[src/rtl/issue_scoreboard.sv]
// Issue stage: checks the queue head against a per-register busy scoreboard,
// forwards same-cycle writeback data into operands, and holds one issued
// instruction in an output register until the execute stage accepts it.
module issue_scoreboard #(
  parameter int DWIDTH    = 32,
  parameter int AWIDTH    = 5,
  parameter int PC_WIDTH  = 32,
  parameter int IMM_WIDTH = 16,
  parameter int CNT_WIDTH = 16
) (
  input  logic                 qc_clk,
  input  logic                 qc_rst,
  input  logic                 is_i_valid,
  input  logic                 is_i_ce,
  input  logic                 is_i_reg_dst,
  input  logic                 is_i_alu_src,
  input  logic                 is_i_regwrite,
  input  logic                 is_i_memtoreg,
  input  logic                 is_i_memwrite,
  input  logic [PC_WIDTH-1:0]  is_i_pc,
  input  logic [5:0]           is_i_opcode,
  input  logic [5:0]           is_i_funct,
  input  logic [IMM_WIDTH-1:0] is_i_imm,
  input  logic [AWIDTH-1:0]    is_i_addr_rs,
  input  logic [AWIDTH-1:0]    is_i_addr_rt,
  input  logic [AWIDTH-1:0]    is_i_addr_rd,
  input  logic [DWIDTH-1:0]    is_i_data_rs,
  input  logic [DWIDTH-1:0]    is_i_data_rt,
  output logic                 is_o_re,
  input  logic                 is_i_wb_en,
  input  logic [AWIDTH-1:0]    is_i_wb_addr,
  input  logic [DWIDTH-1:0]    is_i_wb_data,
  input  logic                 is_i_flush,
  input  logic                 is_i_ex_ready,
  output logic                 is_o_valid,
  output logic [PC_WIDTH-1:0]  is_o_pc,
  output logic [5:0]           is_o_opcode,
  output logic [5:0]           is_o_funct,
  output logic [IMM_WIDTH-1:0] is_o_imm,
  output logic [DWIDTH-1:0]    is_o_data_rs,
  output logic [DWIDTH-1:0]    is_o_data_rt,
  output logic [AWIDTH-1:0]    is_o_dest,
  output logic                 is_o_alu_src,
  output logic                 is_o_regwrite,
  output logic                 is_o_memtoreg,
  output logic                 is_o_memwrite,
  output logic [CNT_WIDTH-1:0] is_o_stall_cnt
);

  localparam int NREG = 2 ** AWIDTH;

  logic [NREG-1:0]      busy_q, busy_d, busy_byp;
  logic [AWIDTH-1:0]    dest;
  logic                 use_rs, use_rt, hazard, slot_free, bubble, issue;
  logic                 fwd_rs, fwd_rt;
  logic [DWIDTH-1:0]    op_rs, op_rt;

  logic                 valid_q, valid_d;
  logic [PC_WIDTH-1:0]  pc_q, pc_d;
  logic [5:0]           opcode_q, opcode_d, funct_q, funct_d;
  logic [IMM_WIDTH-1:0] imm_q, imm_d;
  logic [DWIDTH-1:0]    data_rs_q, data_rs_d, data_rt_q, data_rt_d;
  logic [AWIDTH-1:0]    dest_q, dest_d;
  logic                 alu_src_q, alu_src_d, regwrite_q, regwrite_d;
  logic                 memtoreg_q, memtoreg_d, memwrite_q, memwrite_d;
  logic [CNT_WIDTH-1:0] stall_q, stall_d;

  // Hazard detection against the scoreboard with same-cycle writeback bypass.
  always_comb begin
    busy_byp = busy_q;
    if (is_i_wb_en) busy_byp[is_i_wb_addr] = 1'b0;
    busy_byp[0] = 1'b0;
    dest      = is_i_reg_dst ? is_i_addr_rd : is_i_addr_rt;
    use_rs    = is_i_ce;
    use_rt    = !is_i_alu_src || is_i_memwrite;
    hazard    = (use_rs && busy_byp[is_i_addr_rs]) ||
                (use_rt && busy_byp[is_i_addr_rt]) ||
                (is_i_regwrite && busy_byp[dest]);
    slot_free = !valid_q || is_i_ex_ready;
    bubble    = is_i_valid && !is_i_ce && !is_i_flush;
    issue     = is_i_valid && is_i_ce && !hazard && slot_free && !is_i_flush;
    fwd_rs    = use_rs && is_i_wb_en && (is_i_wb_addr != '0) && (is_i_wb_addr == is_i_addr_rs);
    fwd_rt    = use_rt && is_i_wb_en && (is_i_wb_addr != '0) && (is_i_wb_addr == is_i_addr_rt);
    op_rs     = fwd_rs ? is_i_wb_data : is_i_data_rs;
    op_rt     = fwd_rt ? is_i_wb_data : is_i_data_rt;
  end

  // Pop is held low while in reset so every output reads 0 immediately.
  assign is_o_re = qc_rst && (bubble || issue);

  // Next-state for scoreboard, output register and stall counter.
  always_comb begin
    busy_d     = busy_q;
    valid_d    = valid_q;
    pc_d       = pc_q;
    opcode_d   = opcode_q;
    funct_d    = funct_q;
    imm_d      = imm_q;
    data_rs_d  = data_rs_q;
    data_rt_d  = data_rt_q;
    dest_d     = dest_q;
    alu_src_d  = alu_src_q;
    regwrite_d = regwrite_q;
    memtoreg_d = memtoreg_q;
    memwrite_d = memwrite_q;
    stall_d    = stall_q;

    if (is_i_wb_en) busy_d[is_i_wb_addr] = 1'b0;
    // A flushed, never-accepted instruction will not write back, so its
    // reservation is released; accepted ones stay in flight and keep theirs.
    if (is_i_flush && valid_q && !is_i_ex_ready && regwrite_q) busy_d[dest_q] = 1'b0;
    if (issue && is_i_regwrite) busy_d[dest] = 1'b1;
    busy_d[0] = 1'b0;

    if (is_i_flush) begin
      valid_d = 1'b0;
    end else if (issue) begin
      valid_d    = 1'b1;
      pc_d       = is_i_pc;
      opcode_d   = is_i_opcode;
      funct_d    = is_i_funct;
      imm_d      = is_i_imm;
      data_rs_d  = op_rs;
      data_rt_d  = op_rt;
      dest_d     = dest;
      alu_src_d  = is_i_alu_src;
      regwrite_d = is_i_regwrite;
      memtoreg_d = is_i_memtoreg;
      memwrite_d = is_i_memwrite;
    end else if (is_i_ex_ready) begin
      valid_d = 1'b0;
    end

    if (is_i_valid && is_i_ce && hazard && !is_i_flush && (stall_q != '1))
      stall_d = stall_q + {{(CNT_WIDTH-1){1'b0}}, 1'b1};
  end

  // State registers with asynchronous active-low reset.
  always_ff @(posedge qc_clk or negedge qc_rst) begin
    if (!qc_rst) begin
      busy_q     <= '0;
      valid_q    <= 1'b0;
      pc_q       <= '0;
      opcode_q   <= '0;
      funct_q    <= '0;
      imm_q      <= '0;
      data_rs_q  <= '0;
      data_rt_q  <= '0;
      dest_q     <= '0;
      alu_src_q  <= 1'b0;
      regwrite_q <= 1'b0;
      memtoreg_q <= 1'b0;
      memwrite_q <= 1'b0;
      stall_q    <= '0;
    end else begin
      busy_q     <= busy_d;
      valid_q    <= valid_d;
      pc_q       <= pc_d;
      opcode_q   <= opcode_d;
      funct_q    <= funct_d;
      imm_q      <= imm_d;
      data_rs_q  <= data_rs_d;
      data_rt_q  <= data_rt_d;
      dest_q     <= dest_d;
      alu_src_q  <= alu_src_d;
      regwrite_q <= regwrite_d;
      memtoreg_q <= memtoreg_d;
      memwrite_q <= memwrite_d;
      stall_q    <= stall_d;
    end
  end

  assign is_o_valid     = valid_q;
  assign is_o_pc        = pc_q;
  assign is_o_opcode    = opcode_q;
  assign is_o_funct     = funct_q;
  assign is_o_imm       = imm_q;
  assign is_o_data_rs   = data_rs_q;
  assign is_o_data_rt   = data_rt_q;
  assign is_o_dest      = dest_q;
  assign is_o_alu_src   = alu_src_q;
  assign is_o_regwrite  = regwrite_q;
  assign is_o_memtoreg  = memtoreg_q;
  assign is_o_memwrite  = memwrite_q;
  assign is_o_stall_cnt = stall_q;

endmodule

[config.mk]
export PLATFORM = ihp-sg13g2
export DESIGN_NAME = issue_scoreboard
export DESIGN_NICKNAME = d
export VERILOG_FILES = /design/src/rtl/issue_scoreboard.sv
export SDC_FILE = /design/constraint.sdc
export NUM_CORES = 1
export LEC_CHECK = 0
export BUFFER_PORTS_ARGS = -buffer_cell sg13g2_buf_2
export CAP_MARGIN = 40
export CORE_MARGIN = 25
export CORE_UTILIZATION = 40
export DETAILED_ROUTE_END_ITERATION = 8
export GPL_ROUTABILITY_DRIVEN = 0
export PLACE_DENSITY = 0.65
export SETUP_SLACK_MARGIN = 0.02
export SYNTH_ARGS = -nofsm -noshare
export SYNTH_HDL_FRONTEND = slang
export SYNTH_SLANG_ARGS = --single-unit
export TNS_END_PERCENT = 10
[constraint.sdc]
create_clock -name qc_clk -period 1.57 [get_ports qc_clk]
set_input_delay 0 -clock qc_clk [delete_from_list [all_inputs] [get_ports qc_clk]]
set_output_delay 0 -clock qc_clk [all_outputs]
set_load 0.03 [all_outputs]
==> metrics, run 1 <==
vias in the first global route=11045; worst-margin pin slew=0.326 ns; DR vias=10941; I/O pin count=339; CTS root buf=buf_8; Setup crit end kind=output pin; post-DP HPWL=43.0 mm; clock share of power=0.267; pins over their fanout limit=1; Initial Util=0.405; top_reg_cell synth=dfrbpq_1; slowest stage cell, crit path=a221oi_1; die area=0.0697 mm²; CTS buffer count=49; Clock Latency Late Sink=0.38 ns; RSZ-0062 raised after global routing=yes; Rows=56; sequential fraction of the synthesis area=0.484; first-pass GRT wire length=89.8 mm; placed instance area=0.0229 mm²; CP max stage delay=0.27 ns; syn_area_per_cell=19.4 µm²; TNS Setup=-44.46 ns; pre-CTS setup slack=-0.484 ns; Clock transition at path regs=0.03 ns; largest net degree at the start of global routing=17; Worst Hold Class=in -> reg; Pleak=1340 nW; Layout fillers=2109; drt pass-1 iters=5; crit path launch type=register; Design Area, Final=0.0285 mm²; Routed Antenna Nets=0; Setup Viol. Count Final=182; maximum vdd drop=12.5 mV; Tcrit/Tclk final=1.23; initial DRC count=868; share of layout cells above drive strength 1=0.288; diode count=0; crit-path cells=inv_2 -> a21oi_2 -> buf_1 -> nand2b_1 -> nand4_1 -> a221oi_1 -> nand4_1 -> a221oi_1 -> buf_2 -> buf_8 -> a21oi_2 -> nor2_2 -> buf_8; final worst slack=-0.366 ns; Fmax achieved=0.517 GHz; Wirelength per Cell=36.0 µm; Final Hold Vio Count=0; Syn Std Cell Area=0.0183 mm²; WP buf/inv=5; Residual DRC=0; clk buf depth=3; Worst EP arrival=1.94 ns; peak fanout along the critical path=3; fin. max-slew vios=0; part of the power in combinational logic=0.256; CTS tree=built; Final nets=1944; most frequent cells in the layout=buf_2, buf_1, mux2_1; Synth cell types=32; commonest non-fill, non-tap cell in the layout=buf_2; Sequential Power Share=0.477; Mapped Nets=1132; final design utilization=0.630; net switching power=0.00463 W; slew margin rel.=0.870; CP Class=reg -> out; required time of the worst setup path=1.57 ns; max-cap violations=0; die span in x=264 µm; antenna violations before repair=0; status=finished, violations left; cells after synthesis=944; FF-to-FF setup slack=-0.34 ns; cell-internal power=0.0128 W; Area Overhead vs Synth=55.5%; post-route minimum period=1.94 ns; routed wire length=63.6 mm; YS warnings=1; post-synthesis register bit count=181; Tap Cells=0; vias per cell=6.20; CTS Sinks=181; top cell family by delay on the critical path=compound AO/OA/AOI/OAI gates; port bufs=338; CTS H-Tree Depth=5; failing checks=max-fanout violations, negative setup slack; Global Route Usage Sum=0.116; Die Y=264 µm; Final Skew=0.0240 ns; P per Cell Area=613 mW/mm²; Overflow after GRT=0; core outline area=0.0452 mm²; Switching Share=0.265
[worst paths after layout]
kind | to | from | cells past startpoint
max | is_o_re | busy_q[7] | 13
min | is_o_stall_cnt[15] | is_i_ce | 4
max reg2reg | is_o_stall_cnt[14] | busy_q[7] | 16
min reg2reg | is_o_stall_cnt[4] | is_o_stall_cnt[4] | 1
max in group asynchronous | is_o_data_rt[1] | qc_rst | 5
min in group asynchronous | is_o_data_rt[21] | qc_rst | 3
[cell type report]
| cell class | count | area [µm²] | area share |
|---|---|---|---|
| sequential | 181 | 8870 | 0.311 |
| clock inverter | 11 | 59.9 | 0.00210 |
| inverter | 27 | 151 | 0.00528 |
| timing repair buffer | 837 | 9680 | 0.340 |
| multi-input combinational | 660 | 8230 | 0.289 |
| clock buffer | 49 | 1500 | 0.0528 |
[metal layers]
layer	wire [µm]	GRT usage	share of wire
Metal2	31300	0.280	0.49
Metal5	103	0.000746	0.0016
Metal4	3640	0.00842	0.057
Metal3	28600	0.183	0.45
[kinds of logic after synthesis]
family | after synthesis | share of synthesized area
AND/OR/NAND/NOR | 310 | 0.158
buffers and inverters | 103 | 0.0750
XOR/XNOR | 22 | 0.0174
AO/OA/AOI/OAI | 127 | 0.0669
flip-flops | 181 | 0.484
multiplexers | 201 | 0.199
[power by group through the flow]
stage                     clock network (W)  logic (W)  registers [W]
after global placement                    0    0.00385        0.00828
final                               0.00467    0.00447        0.00833
after detailed placement                  0    0.00387        0.00830
after CTS                           0.00470    0.00431        0.00826
after floorplan                           0    0.00113        0.00928
after global routing                0.00493    0.00471        0.00842
[stage by stage]
stage / total power, W / hold WS, ns / instances
2_1_floorplan: 0.0104 / 0.0813 / 944
3_3_place_gp: 0.0121 / 0.168 / 1477
3_5_place_dp: 0.0122 / 0.182 / 1477
4_1_cts: 0.0173 / 0.000693 / 1759
5_1_grt: 0.0181 / 0.0187 / 1765
6_report: 0.0175 / 0.0302 / 1765
[sequential cells by signal, summed over array words and instances (netlist names)]
| name | flops |
|---|---|
| is_o_regwrite | 1 |
| is_o_opcode | 6 |
| is_o_imm | 16 |
| is_o_memwrite | 1 |
| busy_q | 31 |
| is_o_data_rt | 32 |
| is_o_pc | 32 |
| is_o_stall_cnt | 16 |
| is_o_alu_src | 1 |
| is_o_dest | 5 |
| is_o_funct | 6 |
| is_o_memtoreg | 1 |
| is_o_valid | 1 |
| is_o_data_rs | 32 |
[synth_stat cells (all sizes together) (13+ instances only)]
| cell type | count | area share |
|---|---|---|
| nand2 | 40 | 0.016 |
| nor4 | 18 | 0.011 |
| nand3 | 71 | 0.035 |
| buf | 76 | 0.067 |
| nor2 | 28 | 0.011 |
| nand4 | 22 | 0.013 |
| nand2b | 14 | 0.0069 |
| xor2 | 13 | 0.010 |
| o21ai | 65 | 0.032 |
| dfrbpq | 181 | 0.48 |
| inv | 27 | 0.0080 |
| mux2 | 201 | 0.20 |
| nand3b | 23 | 0.016 |
| nor3 | 13 | 0.0064 |
| nor2b | 28 | 0.014 |
| a21oi | 37 | 0.018 |
| a22oi | 16 | 0.0095 |
| and2 | 42 | 0.021 |
[repair_timing]
| action | CTS | global route |
|---|---|---|
| setup buffers | 28 | 9 |
| endpoints found under the setup margin | 181 | 182 |
| hold buffers | 196 | 0 |
| endpoints found under the hold margin | 138 | 0 |
| pin swaps | 16 | 11 |
| gates resized for setup | 54 | 16 |
[tightest hold or removal path: stages]
cell and delay, ns:
buf_2 0.10, nand2_1 0.09, nor4_2 0.06, a21o_1 0.11
Note: power is estimated with default switching activity, not from simulation.
==> run 2: changes to the inputs <==
PLACE_DENSITY = 0.63   (was 0.65)
clock period = 1.9 ns   (was 1.57 ns; I/O delays follow)
==> metrics, run 2 (same netlist as run 1, synthesis figures left out) <==
Clock transition at path regs=0.03 ns (about the same); Tcrit/Tclk final=0.986; worst-margin pin slew=0.396 ns (+0.0700 ns); CTS H-Tree Depth=5 (unchanged); share of layout cells above drive strength 1=0.284 (-0.00435); core outline area=0.0452 mm² (unchanged); CP max stage delay=0.19 ns (-0.08 ns); Worst Hold Class=in -> reg; post-DP HPWL=43.2 mm (+0.40%); TNS Setup=0 ns (+44.46 ns); drt pass-1 iters=4 (-1); fin. max-slew vios=0 (unchanged); maximum vdd drop=27.1 mV (+120%); Final Skew=0.0182 ns (-0.00581 ns); antenna violations before repair=0 (unchanged); Layout fillers=2166 (+2.7%); Setup crit end kind=register; post-route minimum period=1.87 ns; initial DRC count=814 (-6.2%); Fmax achieved=0.534 GHz; port bufs=338 (unchanged); CTS root buf=buf_8; crit-path cells=buf_2 -> buf_8 -> nor2b_1 -> buf_2 -> nand3_1 -> nand3_1 -> o21ai_1 -> a221oi_1 -> nand4_1 -> a221oi_1 -> buf_2 -> buf_8 -> nand2_2 -> buf_8 -> buf_4 -> buf_8 -> mux2_1; Final Hold Vio Count=0 (unchanged); Hold Slack=0.0332 ns (+0.00300 ns); slowest stage cell, crit path=a221oi_1; Global Route Usage Sum=0.111 (-0.00445); Metal3 Wirelength=25.6 mm (-11%); Rows=56 (unchanged); DR vias=10449 (-4.5%); failing checks=max-fanout violations; Clock Latency Late Sink=0.38 ns (about the same); I/O pin count=339 (unchanged); slew margin rel.=0.842 (-0.0279); Die Y=264 µm (unchanged); vias per cell=6.16 (-0.67%); most frequent cells in the layout=buf_2, mux2_1, dlygate4sd3_1; RSZ-0062 raised after global routing=yes; Final nets=1876 (-3.5%); required time of the worst setup path=2.15 ns (+0.58 ns); Overflow after GRT=0 (unchanged); peak fanout along the critical path=8 (+5); die area=0.0697 mm² (unchanged); CTS buffer count=49 (unchanged); Initial Util=0.405 (unchanged); WL Metal4=3.53 mm (-3.0%); commonest non-fill, non-tap cell in the layout=buf_2; P per Cell Area=513 mW/mm² (-16%); largest net degree at the start of global routing=17 (unchanged); clk buf depth=3 (unchanged); vias in the first global route=10926 (-1.1%); Wirelength per Cell=35.5 µm (-1.4%); die span in x=264 µm (unchanged); diode count=0 (unchanged); Pleak=1380 nW (+2.9%); crit path launch type=primary input; Residual DRC=0 (unchanged); first-pass GRT wire length=86.1 mm (-4.2%); CTS tree=built; Routed Antenna Nets=0 (unchanged); CP Class=in -> reg; status=finished, violations left; Worst EP arrival=2.12 ns (+0.18 ns); routed wire length=60.3 mm (-5.2%); Setup Viol. Count Final=0 (-100%); WL Metal2=31.1 mm (-0.35%); max-cap violations=0 (unchanged); pins over their fanout limit=1 (unchanged); Tap Cells=0 (unchanged); Worst path most repeated cell=buf_8; CTS Sinks=181 (unchanged); Area Overhead vs Synth=51.0%
run 2: cell types whose count changed in the layout (fill, tap and decap cells not counted), moves of 3 or more:
cell | previous run | this run
buf_8 | 62 | 54
nor3_2 | 7 | 0
nor4_2 | 7 | 4
nor4_1 | 11 | 14
buf_2 | 377 | 369
buf_16 | 31 | 28
nor3_1 | 6 | 13
buf_1 | 206 | 158
run 2: worst paths after layout:
kind | from | cells after the start | slack, ns | to
min in group asynchronous | qc_rst | 2 | 0.32 | is_o_pc[24]
worst max-delay path | is_i_wb_addr[0] | 17 | 0.03 | is_o_imm[14]
worst min-delay path | is_i_addr_rd[4] | 5 | 0.03 | is_o_dest[4]
max in group asynchronous | qc_rst | 5 | 0.90 | busy_q[15]
worst max register to register | busy_q[31] | 16 | 0.03 | is_o_imm[14]
worst min register to register | is_o_stall_cnt[1] | 1 | 0.29 | is_o_stall_cnt[1]
run 2: cell type report:
cell class                      count  area (µm²)  share of cell area
Clock inverter                     11        59.9             0.00216
Inverter                           27         151             0.00544
Clock buffer                       49        1500              0.0544
Timing Repair Buffer              769        8920               0.322
Multi-Input combinational cell    660        8160               0.295
Sequential cell                   181        8870               0.320
run 2: where the power goes:
part,switching (W),internal (W)
Clock,0.00125,0.00252
Sequential,0.000431,0.00646
Combinational,0.00197,0.00157
run 2: timing repair:
| item | 4_1_cts | 5_1_grt |
|---|---|---|
| pin swaps | 6 | 9 |
| setup endpoints to repair | 1 | 177 |
| hold buffers | 195 | 0 |
| gates cloned | 0 | 0 |
| setup buffers | 4 | 6 |
| hold endpoints to repair | 136 | 0 |
| resized for setup | 14 | 44 |
run 2: critical path: cells and delay by family:
family                 cells  cell delay [ns]
buffers and inverters      8             0.85
muxes                      1             0.15
and+or+nand+nor            5             0.67
AOI/OAI and AO/OA          3             0.43
run 2: layer usage:
| layer | track usage | share of wire | up-vias |
|---|---|---|---|
| Metal1 | - | - | 5008 |
| Metal2 | 0.280 | 0.52 | 5009 |
| Metal3 | 0.169 | 0.42 | 430 |
| Metal4 | 0.00829 | 0.059 | 2 |
| Metal5 | 0 | 0.00060 | - |
run 2: stage by stage:
| step | power (W) | setup WS [ns] | std cells | utilization | instance area [µm²] |
|---|---|---|---|---|---|
| floorplan | 0.00860 | 0.196 | 944 | - | 18300 |
| global placement | 0.00998 | -0.274 | 1432 | 0.493 | 22300 |
| detailed placement | 0.0100 | -0.266 | 1432 | 0.493 | 22300 |
| CTS | 0.0140 | 0.0183 | 1691 | 0.601 | 27200 |
| global route | 0.0147 | -0.174 | 1697 | 0.612 | 27700 |
| finish | 0.0142 | 0.0269 | 1697 | 0.612 | 27700 |
==> run 3: changes to the inputs <==
PLACE_DENSITY = 0.65   (was 0.63)
clock period = 1.7 ns   (was 1.9 ns; I/O delays follow)
==> metrics, run 3 (same netlist as run 1, synthesis figures left out) <==
status=finished, violations left; failing checks=max-fanout violations, negative setup slack; max-cap violations=0 (unchanged); Setup crit end kind=register; Final nets=1919 (+2.3%); post-route insts no fill=1740 (+2.5%); Metal2 Usage GRT=0.274 (-0.00518); I/O pin count=339 (unchanged); largest net degree at the start of global routing=17 (unchanged); most frequent cells in the layout=buf_2, mux2_1, dlygate4sd3_1; pre-CTS setup slack=-0.420 ns (-0.154 ns); post-route minimum period=1.90 ns; Final Hold Vio Count=0 (unchanged); vias in the first global route=11128 (+1.8%); Clock transition at path regs=0.03 ns (about the same); CTS buffer count=49 (unchanged); placed cell count=1456 (+1.7%); DR vias=10529 (+0.77%); Worst EP arrival=2.14 ns (+0.02 ns); routing usage on Metal3=0.172 (+0.00270); Tap Cells=0 (unchanged); CTS Sinks=181 (unchanged); pins over their fanout limit=1 (unchanged); share of layout cells above drive strength 1=0.285 (+0.00103); peak fanout along the critical path=6 (-2); die area=0.0697 mm² (unchanged); Routed Antenna Nets=0 (unchanged); clk buf depth=3 (unchanged); commonest non-fill, non-tap cell in the layout=buf_2; diode count=0 (unchanged); CP Class=reg -> reg; Residual DRC=0 (unchanged); Die Y=264 µm (unchanged); P per Cell Area=565 mW/mm² (+10%); Overflow after GRT=0 (unchanged); Area Overhead vs Synth=54.3%; Final Skew=0.0175 ns (-0.000643 ns); port bufs=338 (unchanged); die span in x=264 µm (unchanged); core outline area=0.0452 mm² (unchanged); RSZ-0062 raised after global routing=yes; Wirelength per Cell=34.4 µm (-3.3%); Pleak=1360 nW (-1.0%); CTS tree=built; maximum vdd drop=4.30 mV (-84%); Tcrit/Tclk final=1.12; Metal4 GRT Util=0.00973 (+0.00143); post-DP HPWL=43.7 mm (+1.2%); first-pass GRT wire length=86.8 mm (+0.78%); TNS Setup=-19.95 ns (-19.95 ns); slew margin rel.=0.842 (about the same); routed wire length=59.8 mm (-0.80%); Clock Latency Late Sink=0.37 ns (about the same); vias per cell=6.05 (-1.7%); initial DRC count=705 (-13%); Design Area, Final=0.0283 mm² (+2.2%); final worst slack=-0.198 ns (-0.224 ns); worst-margin pin slew=0.396 ns (-0.000486 ns); placed instance area=0.0226 mm² (+1.3%); fin. max-slew vios=0 (unchanged); GR peak layer=Metal2; CTS H-Tree Depth=5 (unchanged); drt pass-1 iters=5 (+1); antenna violations before repair=0 (unchanged); Rows=56 (unchanged); Worst Hold Class=in -> reg; CTS root buf=buf_8; Fmax achieved=0.527 GHz; required time of the worst setup path=1.94 ns (-0.21 ns); Initial Util=0.405 (unchanged); crit path launch type=register; Setup Viol. Count Final=176 (+176); Global Route Usage Sum=0.111 (about the same)
==> run 3: cell types whose count changed in the layout (fill, tap and decap cells not counted), sizes merged <==
cell / delta
buf: +40
dlygate4sd3: +3
==> run 3: stage by stage <==
stage                      util  total power [W]  hold slack [ns]
after floorplan               -          0.00961           0.0814
after global routing      0.625           0.0165           0.0164
after CTS                 0.622           0.0158          0.00323
after global placement    0.499           0.0112            0.162
final                     0.625           0.0160           0.0343
after detailed placement  0.499           0.0112            0.164
==> run 3: final cells by class <==
type                            instances  area, µm²
Sequential cell                       181       8870
Clock inverter                         11       59.9
Timing Repair Buffer                  812       9480
Inverter                               27        149
Fill cell                            2064      16900
Multi-Input combinational cell        660       8220
Clock buffer                           49       1500
==> run 3: where the power goes <==
group	internal [W]	switching, W
Combinational	0.00183	0.00225
Sequential	0.00722	0.000478
Clock	0.00281	0.00139
Total	0.0119	0.00411
==> run 3: metal layers <==
layer,up-vias,routed length [µm]
Metal5,-,20
Metal4,6,3680
Metal3,415,25800
Metal2,5024,30300
Metal1,5084,-
==> run 3: worst paths after layout <==
| path | from | to | slack [ns] | depth (start not counted) |
|---|---|---|---|---|
| setup / recovery | busy_q[7] | busy_q[7] | -0.20 | 17 |
| hold / removal | is_i_addr_rd[2] | is_o_dest[2] | 0.03 | 4 |
| setup reg to reg | busy_q[7] | busy_q[7] | -0.20 | 17 |
| hold reg to reg | is_o_stall_cnt[4] | is_o_stall_cnt[4] | 0.29 | 1 |
| max in group asynchronous | qc_rst | is_o_data_rs[7] | 1.18 | 4 |
| min in group asynchronous | qc_rst | is_o_data_rt[28] | 0.05 | 2 |
==> run 3: worst max-delay path, cell delays in order (launching register included) <==
cell	delay [ns]
dfrbpq_1	0.17
inv_2	0.04
a21oi_2	0.04
buf_1	0.09
buf_2	0.08
a221oi_1	0.20
a221oi_1	0.12
a22oi_1	0.12
a22oi_1	0.08
a221oi_1	0.12
buf_2	0.14
buf_2	0.09
buf_8	0.08
nand3_1	0.07
buf_4	0.10
buf_2	0.07
buf_1	0.08
o21ai_1	0.08
==> run 3: repair_timing <==
action,4_1_cts,5_1_grt
hold buffers,198,0
hold endpoints to repair,137,0
endpoints found under the setup margin,145,182
setup buffers,28,3
pin swaps,16,15
gates resized for setup,60,14
